==> config.mk <==
export PLATFORM = asap7
export DESIGN_NAME = inst_mem_arbiter
export DESIGN_NICKNAME = d
export VERILOG_FILES = /design/src/rtl/inst_mem_arbiter_pkg.sv /design/src/rtl/imem_wait_counter.sv /design/src/rtl/inst_mem_arbiter.sv
export SDC_FILE = /design/constraint.sdc
export NUM_CORES = 1
export LEC_CHECK = 0
export BUFFER_PORTS_ARGS = -buffer_cell BUFx2_ASAP7_75t_R
export CORE_ASPECT_RATIO = 1.4
export CORE_UTILIZATION = 34
export CORNER = BC
export DETAILED_ROUTE_END_ITERATION = 8
export PLACE_DENSITY = 0.66
export SETUP_SLACK_MARGIN = 20.0
export SLEW_MARGIN = 20
export SYNTH_ARGS = -nofsm -noshare
export SYNTH_HDL_FRONTEND = slang
export SYNTH_SLANG_ARGS = --single-unit
==> constraint.sdc <==
# times in ps, capacitances in fF
create_clock -name clk -period 490 [get_ports clk]
set_clock_uncertainty 15 [all_clocks]
set_input_delay 98 -clock clk [delete_from_list [all_inputs] [get_ports clk]]
set_output_delay 98 -clock clk [all_outputs]
set_load 1 [all_outputs]
==> src/rtl/inst_mem_arbiter_pkg.sv <==
// Shared definitions for the instruction-memory arbiter: FSM state encodings,
// grant identifiers, the legal wait-state range and the arbitration helper.
package inst_mem_arbiter_pkg;

   typedef enum logic [1:0] {
      ST_IDLE   = 2'd0,
      ST_ACCESS = 2'd1,
      ST_RESP   = 2'd2
   } arb_state_e;

   localparam logic GNT_FETCH = 1'b0;
   localparam logic GNT_LDR   = 1'b1;

   localparam int MEM_WAIT_MIN = 1;
   localparam int MEM_WAIT_MAX = 7;

   // Keep the wait-state count inside what the 3-bit wait counter can express.
   function automatic int clamp_wait(input int w);
      if (w < MEM_WAIT_MIN) begin
         return MEM_WAIT_MIN;
      end else if (w > MEM_WAIT_MAX) begin
         return MEM_WAIT_MAX;
      end else begin
         return w;
      end
   endfunction

   // A lone requester wins; when both request, the one not served last wins.
   function automatic logic arb_pick(input logic fetch_req,
                                     input logic ldr_req,
                                     input logic last_grant);
      if (fetch_req && ldr_req) begin
         return ~last_grant;
      end else if (ldr_req) begin
         return GNT_LDR;
      end else begin
         return GNT_FETCH;
      end
   endfunction

endpackage

==> src/rtl/imem_wait_counter.sv <==
// Loadable 3-bit down counter with a zero flag; paces chip-select wait states.
module imem_wait_counter (
   input  logic       clk,
   input  logic       rst_n,
   input  logic       load,
   input  logic [2:0] load_val,
   input  logic       dec,
   output logic [2:0] count,
   output logic       zero
);

   logic [2:0] count_r;

   // Load takes priority; decrement stops at zero so the count never wraps.
   always_ff @(posedge clk or negedge rst_n) begin
      if (!rst_n) begin
         count_r <= 3'd0;
      end else if (load) begin
         count_r <= load_val;
      end else if (dec && (count_r != 3'd0)) begin
         count_r <= count_r - 3'd1;
      end else begin
         count_r <= count_r;
      end
   end

   assign count = count_r;
   assign zero  = (count_r == 3'd0);

endmodule

==> src/rtl/inst_mem_arbiter.sv <==
// Shares the single-port instruction SRAM between the fetch stage and the
// loader/debug port, sequences wait states and gates the PC clock enable.
module inst_mem_arbiter
   import inst_mem_arbiter_pkg::*;
#(
   parameter int INST_DATA_WIDTH = 32,
   parameter int INST_ADDR_WIDTH = 20,
   parameter int MEM_WAIT_CYCLES = 1
) (
   input  logic                       clk,
   input  logic                       rst_n,
   input  logic                       fetch_req_in,
   input  logic [INST_ADDR_WIDTH-1:0] fetch_addr_in,
   output logic                       fetch_ack_out,
   output logic [INST_DATA_WIDTH-1:0] fetch_data_out,
   output logic                       fetch_clk_en_out,
   input  logic                       hold_in,
   input  logic                       ldr_req_in,
   input  logic                       ldr_we_in,
   input  logic [INST_ADDR_WIDTH-1:0] ldr_addr_in,
   input  logic [INST_DATA_WIDTH-1:0] ldr_wdata_in,
   output logic                       ldr_ack_out,
   output logic [INST_DATA_WIDTH-1:0] ldr_rdata_out,
   output logic                       mem_cs_n_out,
   output logic                       mem_we_n_out,
   output logic [INST_ADDR_WIDTH-1:0] mem_addr_out,
   output logic [INST_DATA_WIDTH-1:0] mem_wdata_out,
   input  logic [INST_DATA_WIDTH-1:0] mem_rdata_in
);

   localparam int         WAIT_EFF  = clamp_wait(MEM_WAIT_CYCLES);
   localparam logic [2:0] WAIT_LOAD = 3'(WAIT_EFF - 1);

   arb_state_e state_r;
   arb_state_e state_next_s;

   logic last_grant_r;
   logic acc_we_r;
   logic fetch_ack_r;
   logic ldr_ack_r;
   logic mem_cs_n_r;
   logic mem_we_n_r;
   logic [INST_ADDR_WIDTH-1:0] mem_addr_r;
   logic [INST_DATA_WIDTH-1:0] mem_wdata_r;
   logic [INST_DATA_WIDTH-1:0] fetch_data_r;
   logic [INST_DATA_WIDTH-1:0] ldr_rdata_r;

   logic       req_any_s;
   logic       grant_s;
   logic       start_we_s;
   logic       resp_hold_s;
   logic       start_s;
   logic       acc_active_s;
   logic       cnt_dec_s;
   logic       cnt_zero_s;
   logic [2:0] cnt_s;
   logic       cs_n_next_s;
   logic       we_n_next_s;
   logic       fetch_ack_next_s;
   logic       ldr_ack_next_s;
   logic       cap_fetch_s;
   logic       cap_ldr_s;

   assign req_any_s   = fetch_req_in | ldr_req_in;
   assign grant_s     = arb_pick(fetch_req_in, ldr_req_in, last_grant_r);
   assign start_we_s  = (grant_s == GNT_LDR) & ldr_we_in;
   assign resp_hold_s = (last_grant_r == GNT_FETCH) & hold_in;

   imem_wait_counter u_wait_counter (
      .clk      (clk),
      .rst_n    (rst_n),
      .load     (start_s),
      .load_val (WAIT_LOAD),
      .dec      (cnt_dec_s),
      .count    (cnt_s),
      .zero     (cnt_zero_s)
   );

   // State register; reset abandons any in-flight access.
   always_ff @(posedge clk or negedge rst_n) begin
      if (!rst_n) begin
         state_r <= ST_IDLE;
      end else begin
         state_r <= state_next_s;
      end
   end

   // Next-state: RESP chains straight into a new ACCESS when work is pending.
   always_comb begin
      state_next_s = ST_IDLE;
      case (state_r)
         ST_IDLE: begin
            if (req_any_s) begin
               state_next_s = ST_ACCESS;
            end else begin
               state_next_s = ST_IDLE;
            end
         end
         ST_ACCESS: begin
            if (cnt_zero_s) begin
               state_next_s = ST_RESP;
            end else begin
               state_next_s = ST_ACCESS;
            end
         end
         ST_RESP: begin
            if (resp_hold_s) begin
               state_next_s = ST_RESP;
            end else if (req_any_s) begin
               state_next_s = ST_ACCESS;
            end else begin
               state_next_s = ST_IDLE;
            end
         end
         default: begin
            state_next_s = ST_IDLE;
         end
      endcase
   end

   // Output decode: next values for the registered strobes and capture enables.
   always_comb begin
      start_s          = 1'b0;
      acc_active_s     = 1'b0;
      cnt_dec_s        = 1'b0;
      fetch_ack_next_s = 1'b0;
      ldr_ack_next_s   = 1'b0;
      cap_fetch_s      = 1'b0;
      cap_ldr_s        = 1'b0;
      case (state_r)
         ST_IDLE: begin
            start_s = req_any_s;
         end
         ST_ACCESS: begin
            cnt_dec_s = 1'b1;
            if (cnt_zero_s) begin
               fetch_ack_next_s = (last_grant_r == GNT_FETCH);
               ldr_ack_next_s   = (last_grant_r == GNT_LDR);
               cap_fetch_s      = (last_grant_r == GNT_FETCH);
               cap_ldr_s        = (last_grant_r == GNT_LDR) & ~acc_we_r;
            end else begin
               acc_active_s = 1'b1;
            end
         end
         ST_RESP: begin
            if (resp_hold_s) begin
               fetch_ack_next_s = 1'b1;
            end else begin
               start_s = req_any_s;
            end
         end
         default: begin
            start_s = 1'b0;
         end
      endcase
      cs_n_next_s = ~(start_s | acc_active_s);
      we_n_next_s = start_s ? ~start_we_s : ~(acc_active_s & acc_we_r);
   end

   // Registered outputs, grant bookkeeping and read-data capture.
   always_ff @(posedge clk or negedge rst_n) begin
      if (!rst_n) begin
         last_grant_r <= GNT_LDR;
         acc_we_r     <= 1'b0;
         fetch_ack_r  <= 1'b0;
         ldr_ack_r    <= 1'b0;
         mem_cs_n_r   <= 1'b1;
         mem_we_n_r   <= 1'b1;
         mem_addr_r   <= '0;
         mem_wdata_r  <= '0;
         fetch_data_r <= '0;
         ldr_rdata_r  <= '0;
      end else begin
         mem_cs_n_r  <= cs_n_next_s;
         mem_we_n_r  <= we_n_next_s;
         fetch_ack_r <= fetch_ack_next_s;
         ldr_ack_r   <= ldr_ack_next_s;
         if (start_s) begin
            last_grant_r <= grant_s;
            acc_we_r     <= start_we_s;
            mem_addr_r   <= (grant_s == GNT_LDR) ? ldr_addr_in : fetch_addr_in;
            if (grant_s == GNT_LDR) begin
               mem_wdata_r <= ldr_wdata_in;
            end
         end
         if (cap_fetch_s) begin
            fetch_data_r <= mem_rdata_in;
         end
         if (cap_ldr_s) begin
            ldr_rdata_r <= mem_rdata_in;
         end
      end
   end

   assign fetch_ack_out    = fetch_ack_r;
   assign fetch_data_out   = fetch_data_r;
   assign fetch_clk_en_out = fetch_ack_r & ~hold_in;
   assign ldr_ack_out      = ldr_ack_r;
   assign ldr_rdata_out    = ldr_rdata_r;
   assign mem_cs_n_out     = mem_cs_n_r;
   assign mem_we_n_out     = mem_we_n_r;
   assign mem_addr_out     = mem_addr_r;
   assign mem_wdata_out    = mem_wdata_r;

endmodule

# [Word level (Yosys, flattened, before mapping)]
# Index checks and enable logic that the tools add are counted.
[classes] addsub=1 eq_ne=2 n_mux=23 bitwise_logic=13 reduce_logical=7
[op_table] op="$mux 20" n=1
[op_table] op="$mux 1" n=15
[op_table] op="$mux 3" n=2
[op_table] op="$not 1->1" n=6
[op_table] op="$pmux 2 s3" n=1
[op_table] op="$and 1x1->1" n=5
[op_table] op="$mux 2" n=2
[op_table] op="$pmux 1 s2" n=2
[op_table] op="$logic_not 3->1" n=1
[op_table] op="$reduce_bool 3->1" n=1
[op_table] op="$sub 3x1->3 const B" n=1
[op_table] op="$eq 2x1->1 const B" n=1
[op_table] op="$eq 2x2->1 const B" n=1
[op_table] op="$logic_and 1x1->1" n=2
[op_table] op="$logic_not 2->1" n=1
[op_table] op="$or 1x1->1" n=2
[op_table] op="$reduce_and 2->1" n=1
[op_table] op="$reduce_bool 2->1" n=1
[totals] regBits=127 in_bits=110 out_inout_bits=121

# [Longest topological paths before layout]
# Gate-level depths: netlist (run 1).
[logic_depth] word_depth=6 mapped_depth=7

# [Cells and area by module]
# Synthesis (run 1) repeated with hierarchy kept, for this count alone.
[unflattened] cells_unflattened=613 area_unflattened_um2=89.361
[by_module_without_submodules] mod="inst_mem_arbiter" n_inst=1 cells_per_inst=593 area_each_um2=86.722 seq_area_each_um2=47.006
[by_module_without_submodules] mod="imem_wait_counter" n_inst=1 cells_per_inst=20 area_each_um2=2.639 seq_area_each_um2=1.137

# [Worst setup path after synthesis (run 1)]
# No wires, ideal clock.
[synth_path] path_type="input-to-reg" start="input port hold_in" end="register mem_wdata_r[10] (netlist: mem_wdata_out[10])" arrival_time_ps=191.5 t_required_ps=460.4 slack_ps=268.9 stages=6 cell_sequence="AND2x2 -> AO221x1 -> BUFx6f -> BUFx6f -> NAND2x1 -> OA21x2"
[synth_via] elab_chain_cells=4
[synth_lines] item="start: declaration" line="inst_mem_arbiter.sv:17" rtl="input logic hold_in,"
[synth_lines] item="$and 1x1->1" line="inst_mem_arbiter.sv:67" rtl="assign resp_hold_s = (last_grant_r == GNT_FETCH) & hold_in;"
[synth_lines] item="$mux 1" line="inst_mem_arbiter.sv:146" rtl="if (resp_hold_s) begin"
[synth_lines] item="$pmux 1 s2" line="inst_mem_arbiter.sv:130" rtl="case (state_r)"
[synth_lines] item="$reduce_and 2->1 (no line)"
[synth_lines] item="end signal: assignment" line="inst_mem_arbiter.sv:183" rtl="mem_wdata_r <= ldr_wdata_in;"
[synth_lines] item="end: declaration" line="inst_mem_arbiter.sv:44" rtl="logic [INST_DATA_WIDTH-1:0] mem_wdata_r;"
# No other way between the ends.
# A chain may end at the register's enable or synchronous reset.

# [Worst setup path after layout (run 1)]
[layout_path] start="register last_grant_r" end="register ldr_rdata_r[8] (netlist: ldr_rdata_out[8])"
[layout_via] elab_chain_cells=3
[layout_lines] item="start: declaration" line="inst_mem_arbiter.sv:37" rtl="logic last_grant_r;"
[layout_lines] item="start signal: assignment" line="inst_mem_arbiter.sv:179" rtl="last_grant_r <= grant_s;"
[layout_lines] item="$and 1x1->1" line="inst_mem_arbiter.sv:140" rtl="cap_ldr_s = (last_grant_r == GNT_LDR) & ~acc_we_r;"
[layout_lines] item="$mux 1" line="inst_mem_arbiter.sv:136" rtl="if (cnt_zero_s) begin"
[layout_lines] item="$mux 1" line="inst_mem_arbiter.sv:130"
[layout_lines] item="end signal: assignment" line="inst_mem_arbiter.sv:190" rtl="ldr_rdata_r <= mem_rdata_in;"
[layout_lines] item="end: declaration" line="inst_mem_arbiter.sv:46" rtl="logic [INST_DATA_WIDTH-1:0] ldr_rdata_r;"
# No other way between the ends.

==> results by group, run 1 <==
Logic synthesis
  • Post-synthesis cell count: approximately 600
  • Largest area contributor in the netlist: DFFASRHQNx1
  • Sequential-to-total area share from yosys stat: between 50% and 60%
  • Most used DFF post-synth: DFFASRHQNx1
  • Synth warn: 1
  • Top post-synthesis cells by area: DFFASRHQNx1, OA21x2, NAND2x1
  • Post-synth cell types: 25
  • Syn Area/Cell: approximately 0.14 µm²
  • #FFs+latches synth: 127
  • Synth async-reset ratio: between 90% and 100%
  • Post-synth top area share: about 55%
  • Post-Syn Area: approximately 87 µm²

Layout
  • Nets: approximately 1100
  • Antenna diode count: 0
  • Design Area, Final: 115 µm²
  • Area delta synth->final: 32.5%
  • Non-Filler Instances: approximately 1100
  • Share of post-route cells with drive strength above 1: 43.4%

Global routing
  • First-pass GRT wire length: slightly above 3 mm
  • Tot GR Track Use: 7.46%
  • Vias in the first global route: a little over 6000
  • Largest net degree at the start of global routing: 66
  • Remaining Overflow, GRT: 0

Setup path
  • Endpoint class of the critical path: flop
  • Worst Setup Start Kind: flop
  • R2R depth: 4
  • Critical path class: reg -> reg
  • Crit-path cells: OR5x2 -> BUFx3 -> NAND2x1 -> OA21x2
  • Slowest cell on crit path: OR5x2
  • Largest fanout on the critical path: 53
  • CP delay by family, top: simple AND/OR/NAND/NOR gates
  • Arr. time, crit path: ~350 ps
  • Biggest cell delay along the critical path: around 120 ps
  • Critical Path Stages: 4
  • Buf+Inv Stages, Crit Path: 1
  • Required @ worst endpoint: approximately 520 ps

Floorplan
  • Starting Density: 34.8%
  • Die extent in y: 20.9 µm
  • IO Pins: around 230
  • Die area: about 320 µm²
  • Die W: between 15 and 20 µm
  • Core Box Area: 250 µm²
  • Row Count: 69

Routing
  • M2 wire length: 727 µm
  • DRC errors left: 0
  • DR vias/cell: approximately 5.7
  • Final antenna-violating net count: 0
  • DR vias: 6266
  • Pre-antenna DRT Iters: 3
  • Final WL: roughly 2 mm
  • Wire per inst: between 1.5 and 2 µm
  • M3 WL: 932 µm
  • DRT iter0 DRCs: roughly 130
  • M4 routed WL: approximately 200 µm

Placement
  • Cell Area, Placed: about 110 µm²
  • Placed cells: approximately 1100
  • Final Wtd Congestion: between 0.5 and 0.6
  • Final HPWL DP: between 1 and 1.5 mm
  • Post-place setup slack: approximately 170 ps
  • Number of port buffers: between 200 and 250

Timing
  • Slew @ Worst Pin: between 200 and 250 ps
  • Final period utilization: between 60% and 70%
  • Setup repair after global routing missed its margin: no
  • Relative slew slack: 36.6%
  • Max Clk Rate: a little over 3 GHz
  • Final Hold Violating Endpoints: 0
  • Final Setup Violations: 0
  • Post-route setup slack: between 150 and 200 ps
  • Max-slew violations: 0
  • Fin Setup TNS: 0 ps
  • Fin crit period: 322 ps

Clock network
  • Postcts setup bufs: 0
  • Longest Clk Path Bufs: 2
  • Post-CTS Resized: 0
  • Clk root buf: BUFx4
  • Worst-path clk slew: 11 ps
  • Cts hold-fix bufs: 0
  • Worst skew pair latency: a little over 60 ps
  • CTS tree: done
  • Num CTS Buffers: 17
  • Htree depth: 4
  • CTS sink cnt: roughly 130

Run
  • Max-cap violations: 0

Power and ir drop
  • Power Total: about 2.2 mW
  • Peak supply drop: roughly 0.0045 V
  • P per Cell Area: 18700 nW/µm²
  • Leak: between 50 and 60 nW

Hold path
  • Hold WC Path Type: reg -> reg
  • Hold Path Depth: 1

Status
  • Status: finished, final reports clean
routing by layer:
metal | vias to the layer above | global-route usage, % | part of all wire [%]
M6 | 0 | 0 | 0
M5 | 0 | 3.03 | 5.4
M1 | 2415 | - | -
M3 | 368 | 14.6 | 48
M4 | 120 | 3.82 | 9.9
M7 | - | 0 | 0
M2 | 3363 | 15.4 | 37
power by group:
group	internal [mW]	leakage (nW)	total, mW	switching [mW]
clock	0.295	5.02	0.449	0.154
sequential	0.669	15.1	0.802	0.133
combinational	0.511	35.1	0.907	0.396
metrics by stage:
| stage | hold slack (ps) | utilization [%] |
|---|---|---|
| 6_report | 25.9 | 46.0 |
| 5_1_grt | 27.4 | 46.0 |
| 4_1_cts | 26.0 | 46.0 |
| 3_5_place_dp | 25.7 | 43.9 |
| 3_3_place_gp | 24.9 | 43.9 |
| 2_1_floorplan | 23.7 | - |
Yosys cell counts, drive strengths merged (2+ instances only):
master / instances
OAI21: 3
NOR2: 2
NAND2: 91
OR3: 3
AND2: 36
DFFASRHQN: 127
AO21: 55
INV: 130
OA21: 87
AND3: 4
BUF: 35
OA211: 22
state kept, by name, summed over array words and instances (netlist names):
name and flops:
mem_wdata_out 32, fetch_data_out 32, mem_cs_n_out 1, ldr_ack_out 1, ldr_rdata_out 32, last_grant_r 1, fetch_ack_out 1, mem_addr_out 20
state_r 2, u_wait_counter.count 3, mem_we_n_out 1, acc_we_r 1
path summary, 6_finish.rpt:
kind	slack [ps]	from	end
worst max-delay path	168	last_grant_r$_DFFE_PN1P_	ldr_rdata_out[8]$_DFFE_PN0P_
worst min-delay path	26	acc_we_r$_DFFE_PN0P_	acc_we_r$_DFFE_PN0P_
worst max register to register	168	last_grant_r$_DFFE_PN1P_	ldr_rdata_out[8]$_DFFE_PN0P_
worst min register to register	26	acc_we_r$_DFFE_PN0P_	acc_we_r$_DFFE_PN0P_
max in group asynchronous	290	rst_n	ldr_rdata_out[10]$_DFFE_PN0P_
min in group asynchronous	35	rst_n	mem_wdata_out[12]$_DFFE_PN0P_
layout by cell type (no fill, tap or decap), types with 2 or more instances in the layout:
master,n
BUFx12,3
BUFx8,6
AO21x1,55
NAND2x1,90
OR3x1,3
TIEHIx1,127
INVx4,2
BUFx2,231
OAI21x1,3
OA211x2,22
DFFASRHQNx1,127
INVx1,128
AND2x2,36
BUFx6f,2
BUFx3,3
OA21x2,87
NOR2x1,2
BUFx10,16
AND3x1,4
cells by family (layout without fill, tap and decap cells):
| kind of cell | Yosys count | in the layout | share of synthesized area, % |
|---|---|---|---|
| compound gates | 169 | 169 | 19.4 |
| buf+inv | 165 | 394 | 11.2 |
| flops | 127 | 127 | 55.3 |
| other cells | 1 | 127 | 0.0502 |
| simple gates | 139 | 139 | 14.1 |
worst reg2reg max path, stage by stage (launching register included):
cell and delay [ps]:
DFFASRHQNx1 92, OR5x2 117, BUFx3 52, NAND2x1 15, OA21x2 16
area by class of cell:
class | instances | area [µm²]
Clock inverter | 2 | 0.175
Sequential cell | 127 | 48.1
Clock buffer | 28 | 5.26
Tap cell | 138 | 4.02
Multi-Input combinational cell | 308 | 29.2
Inverter | 130 | 5.73
Fill cell | 1341 | 135
Tie cell | 127 | 5.55
Timing Repair Buffer | 234 | 17.2
No activity file was read; power rests on OpenSTA's default activity.
==> inputs of run 2 (changes only) <==
- ABC_AREA: not set -> 1
- PLACE_DENSITY: 0.66 -> 0.65
- clock period: 490 -> 310 ps (I/O delays scaled with it)
==> results by group, run 2 <==
Setup path
  • Arr. time, crit path: roughly 290 ps
  • CP delay by family, top: simple AND/OR/NAND/NOR gates
  • Critical path class: reg -> reg
  • Slowest cell on crit path: DFFASRHQNx1
  • Worst Setup Start Kind: flop
  • Endpoint class of the critical path: flop
  • Critical Path Stages: 5
  • Buf+Inv Stages, Crit Path: 1
  • Required @ worst endpoint: 343 ps
  • Biggest cell delay along the critical path: between 70 and 80 ps
  • Crit-path cells: NAND3x2 -> AND2x4 -> NAND2x2 -> BUFx3 -> OAI21x1
  • R2R depth: 5
  • Largest fanout on the critical path: 23
  • Reg2reg start: last_grant_r$_DFFE_PN1P_
  • Worst Setup SP: last_grant_r$_DFFE_PN1P_

Clock network
  • Worst-path clk slew: approximately 11 ps
  • Longest Clk Path Bufs: 2
  • Worst skew pair latency: between 60 and 70 ps
  • Htree depth: 4
  • CTS sink cnt: between 100 and 150
  • Clk root buf: BUFx4
  • Postcts setup bufs: 0
  • CTS tree: done
  • Num CTS Buffers: 17
  • Post-CTS Resized: 0

Logic synthesis
  • Largest family of logic cells by synthesized area: compound AO/OA/AOI/OAI gates
  • Adder-cell area share of the yosys netlist: 0%
  • Post-synth top area share: between 40% and 50%
  • Commonest cells in the netlist: INVx1, OAI21x1, DFFASRHQNx1, NAND2x1, AOI21x1
  • Post-synthesis xor/xnor area fraction: 0%
  • Sequential-to-total area share from yosys stat: between 40 and 50%
  • Post-Syn Area: 100 µm²
  • Post-synthesis cell count: between 600 and 700
  • Synth warn: 1
  • #FFs+latches synth: between 100 and 150
  • Most used DFF post-synth: DFFASRHQNx1
  • Top post-synthesis cells by area: DFFASRHQNx1, OAI21x1, INVx1
  • Syn Area/Cell: between 0.1 and 0.15 µm²
  • Simple-gate share of the synthesized area: between 10% and 20%
  • Largest area contributor in the netlist: DFFASRHQNx1
  • Post-synth cell types: 25
  • Synth async-reset ratio: 100%
  • Post-synthesis compound-gate area fraction: between 20% and 30%
  • Most common cell in the synthesized netlist: INVx1

Global routing
  • First-pass GRT wire length: 3.66 mm
  • Vias in the first global route: 7349
  • Remaining Overflow, GRT: 0
  • Largest net degree at the start of global routing: 48
  • Tot GR Track Use: 7.88%

Routing
  • DRT iter0 DRCs: 76
  • Final antenna-violating net count: 0
  • Pre-antenna DRT Iters: 3
  • DR vias: about 7300
  • DR vias/cell: ~5.5
  • DRC errors left: 0
  • Final WL: around 2.3 mm
  • Wire per inst: 1.70 µm

Timing
  • Fin crit period: around 250 ps
  • Relative slew slack: between 50% and 60%
  • WHS: 5.05 ps
  • Max Clk Rate: just under 4 GHz
  • Slew @ Worst Pin: around 160 ps
  • Setup repair after global routing missed its margin: no
  • Final period utilization: approximately 82%
  • Max-slew violations: 0
  • Final Setup Violations: 0
  • Fin Setup TNS: 0 ps
  • Final Hold Violating Endpoints: 0
  • Post-route setup slack: 55.1 ps

Layout
  • Area delta synth->final: 36.9%
  • Filler instances: approximately 1500
  • Share of post-route cells with drive strength above 1: 35.0%
  • Antenna diode count: 0
  • Most common cell after layout, fill and taps aside: BUFx2
  • Most frequent cells in the layout: BUFx2, INVx1, OAI21x1
  • Design Area, Final: ~140 µm²
  • Nets: 1270

Hold path
  • Hold WC Path Type: in -> reg
  • Hold Path Depth: 4
  • Hold path start: ldr_we_in

Power and ir drop
  • P per Cell Area: roughly 27000 nW/µm²
  • Leak: 61.7 nW
  • Power Total: around 3.6 mW
  • Peak supply drop: between 0.005 and 0.006 V

Floorplan
  • Row Count: 74
  • IO Pins: 231
  • Core Box Area: 289 µm²
  • Die extent in y: around 22 µm
  • Die area: between 300 and 400 µm²
  • Starting Density: a little over a third
  • Die W: roughly 17 µm

Status
  • Status: finished, final reports clean

Placement
  • Final Wtd Congestion: roughly 0.53
  • Final HPWL DP: 1.67 mm
  • Cell Area, Placed: about 120 µm²
  • Post-place setup slack: between 50 and 60 ps
  • Number of port buffers: 230

Run
  • Max-cap violations: 0
## run 2: what timing repair did
action / 4_1_cts / 5_1_grt
hold endpoints to repair: 100 / 0
hold buffers: 105 / 0
endpoints found under the setup margin: 0 / 0
## run 2: kinds of logic after synthesis
group | count (synthesis)
flip-flops | 127
buffers and inverters | 234
AND/OR/NAND/NOR | 160
other | 1
AO/OA/AOI/OAI | 177
## run 2: area by class of cell
cell class                 instances  area (µm²)  area share [%]
clock buffer                      25        4.84            3.52
clock inverter                     7       0.554           0.403
inverter                         194        8.63            6.28
multi-input combinational        337        38.6            28.1
sequential                       127        48.1            35.0
tap                              148        4.32            3.14
tie                              127        5.55            4.04
timing repair buffer             356        26.7            19.5
## run 2: metal layers
metal / vias up / global-route usage, % / wire length (µm)
M7: - / 0 / 0
M6: 0 / 0 / 0
M5: 0 / 2.97 / 103
M4: 120 / 4.28 / 244
M3: 394 / 15.6 / 1130
M2: 3923 / 15.9 / 776
M1: 2877 / - / -
## run 2: worst min-delay path, cell delays in order
cell     delay (ps)
BUFx2            11
NAND2x1           6
NOR2x1            9
OAI21x1           7
## run 2: path summary, 6_finish.rpt
path | slack, ps | to
hold reg to reg | 30 | mem_wdata_out[15]$_DFFE_PN0P_
hold / removal | 5 | mem_we_n_out$_DFF_PN1_
max in group asynchronous | 188 | fetch_data_out[5]$_DFFE_PN0P_
setup / recovery | 55 | mem_wdata_out[0]$_DFFE_PN0P_
min in group asynchronous | 10 | mem_addr_out[15]$_DFFE_PN0P_
setup reg to reg | 55 | mem_wdata_out[0]$_DFFE_PN0P_
## run 2: report_power, final
group	internal (mW)	switching [mW]
clock network	0.443	0.263
registers	1.04	0.0977
logic	0.713	1.09
## run 2: stage by stage
stage / util [%] / instances
after CTS: 47.5 / 1321
after detailed placement: 43.0 / 1184
after floorplan: - / 825
after global routing: 47.5 / 1321
final: 47.5 / 1321
after global placement: 43.0 / 1184
==> inputs of run 3 (changes only) <==
- PLACE_DENSITY: 0.65 -> 0.67
- clock period: 310 -> 205 ps (I/O delays scaled with it)
==> results by group, run 3 (synthesized netlist as in run 2, its figures left out) <==
Status
  • Status: finished, final reports clean

Layout
  • Most frequent cells in the layout: BUFx2, BUFx3, INVx1
  • Most common cell after layout, fill and taps aside: BUFx2
  • Nets: 1699
  • Design Area, Final: ~180 µm²
  • Share of post-route cells with drive strength above 1: 54.7%
  • Filler instances: about 1300
  • Area delta synth->final: 76.6%
  • Antenna diode count: 0

Timing
  • Final Hold Violating Endpoints: 0
  • Setup repair after global routing missed its margin: yes
  • Fin crit period: 196 ps
  • Relative slew slack: 75.5%
  • Fin Setup TNS: 0 ps
  • Max Clk Rate: about 5.1 GHz
  • Final Setup Violations: 0
  • Slew @ Worst Pin: between 70 and 80 ps
  • Final period utilization: 95.6%
  • Max-slew violations: 0

Run
  • Max-cap violations: 0

Global routing
  • Largest net degree at the start of global routing: 27
  • First-pass GRT wire length: about 4.4 mm
  • Tot GR Track Use: a little under a tenth
  • Remaining Overflow, GRT: 0
  • Vias in the first global route: just over 9000

Clock network
  • Htree depth: 4
  • Num CTS Buffers: 17
  • Worst-path clk slew: 11 ps
  • Clk root buf: BUFx4
  • Longest Clk Path Bufs: 2
  • CTS sink cnt: 127
  • Worst skew pair latency: ~62 ps
  • CTS tree: done

Floorplan
  • Die extent in y: 22.3 µm
  • Row Count: 74
  • Core Box Area: around 290 µm²
  • Starting Density: 34.7%
  • Die area: approximately 370 µm²
  • IO Pins: 231
  • Die W: approximately 17 µm

Power and ir drop
  • Power Total: between 7 and 8 mW
  • Peak supply drop: about 0.013 V
  • Leak: ~95 nW
  • P per Cell Area: between 30000 and 40000 nW/µm²

Routing
  • Wire per inst: between 1.5 and 2 µm
  • DRT iter0 DRCs: 110
  • DRC errors left: 0
  • DR vias/cell: 5.48
  • Final antenna-violating net count: 0
  • DR vias: approximately 9600
  • Pre-antenna DRT Iters: 4
  • Final WL: 3.02 mm

Setup path
  • Biggest cell delay along the critical path: around 44 ps
  • Slowest cell on crit path: DFFASRHQNx1
  • Arr. time, crit path: between 200 and 250 ps
  • Endpoint class of the critical path: flop
  • Crit-path cells: BUFx3 -> NAND2x2 -> NOR2x2 -> NAND2x2 -> BUFx3 -> BUFx2 -> NAND2x1 -> OAI21x1
  • Required @ worst endpoint: ~240 ps
  • Largest fanout on the critical path: 5
  • CP delay by family, top: buffers and inverters
  • Critical path class: reg -> reg
  • Worst Setup Start Kind: flop
  • Buf+Inv Stages, Crit Path: 3

Hold path
  • Hold WC Path Type: in -> reg

Placement
  • Final HPWL DP: between 1.5 and 2 mm
  • Number of port buffers: 230
  • Final Wtd Congestion: around 0.54
  • Cell Area, Placed: between 100 and 150 µm²
run 3: cell types whose count changed in the layout (fill, tap and decap cells not counted), moves of 8 or more:
cell	before	now
BUFx12f	0	10
BUFx6f	8	24
BUFx2	335	426
INVx1	190	163
INVx2	1	29
NAND2x2	5	13
NAND2x1	88	80
BUFx3	14	324
run 3: area by class of cell:
class	instances	area, µm²	area share (%)
Inverter	194	9.04	5.10
Timing Repair Buffer	784	65.7	37.1
Sequential cell	127	48.1	27.2
Timing Repair inverter	1	0.0583	0.0329
Tie cell	127	5.55	3.14
Multi-Input combinational cell	337	39.3	22.2
Clock inverter	8	0.642	0.362
Tap cell	148	4.32	2.44
Clock buffer	24	4.40	2.48
run 3: path summary, 6_finish.rpt:
path | from | cells past startpoint | to | slack (ps)
min in group asynchronous | rst_n | 5 | ldr_ack_out$_DFF_PN0_ | 13
hold reg to reg | last_grant_r$_DFFE_PN1P_ | 2 | last_grant_r$_DFFE_PN1P_ | 35
max in group asynchronous | rst_n | 5 | mem_we_n_out$_DFF_PN1_ | 101
setup reg to reg | state_r[1]$_DFF_PN0_ | 8 | fetch_data_out[16]$_DFFE_PN0P_ | 9
hold / removal | fetch_req_in | 4 | u_wait_counter.count[1]$_DFFE_PN0P_ | 2
setup / recovery | state_r[1]$_DFF_PN0_ | 8 | fetch_data_out[16]$_DFFE_PN0P_ | 9
run 3: stage by stage:
stage / instances / hold WS [ps] / utilization [%] / worst slack [ps]
final: 1750 / 2.25 / 61.3 / 9.03
after floorplan: 825 / 0.208 / - / 18.1
after global placement: 1199 / 29.5 / 43.6 / 13.1
after detailed placement: 1199 / 29.6 / 43.6 / 10.1
after CTS: 1629 / -24.7 / 57.2 / 11.5
after global routing: 1750 / 0.145 / 61.3 / 4.74
run 3: layer usage:
| layer | wire length, µm | GRT usage [%] | vias up |
|---|---|---|---|
| M5 | 132 | 3.53 | 0 |
| M6 | 0 | 0 | 0 |
| M7 | 0 | 0 | - |
| M1 | - | - | 3735 |
| M4 | 314 | 3.77 | 130 |
| M3 | 1620 | 20.3 | 606 |
| M2 | 959 | 18.1 | 5124 |
run 3: where the power goes:
group          switching (mW)  leakage, nW  internal (mW)
combinational            2.02         76.1           2.25
clock                   0.409         4.56          0.609
sequential              0.168         14.7           1.58
total                    2.60         95.3           4.44
run 3: worst register-to-register path, stage by stage (launching register included):
cell and delay [ps]:
DFFASRHQNx1 44, BUFx3 19, NAND2x2 14, NOR2x2 14, NAND2x2 17, BUFx3 19
BUFx2 20, NAND2x1 11, OAI21x1 7
run 3: timing repair:
item,4_1_cts,5_1_grt
resized for setup,152,46
endpoints found under the hold margin,150,20
pin swaps,7,15
gates cloned,3,3
setup buffers,122,78
hold buffers,273,40
endpoints found under the setup margin,237,232
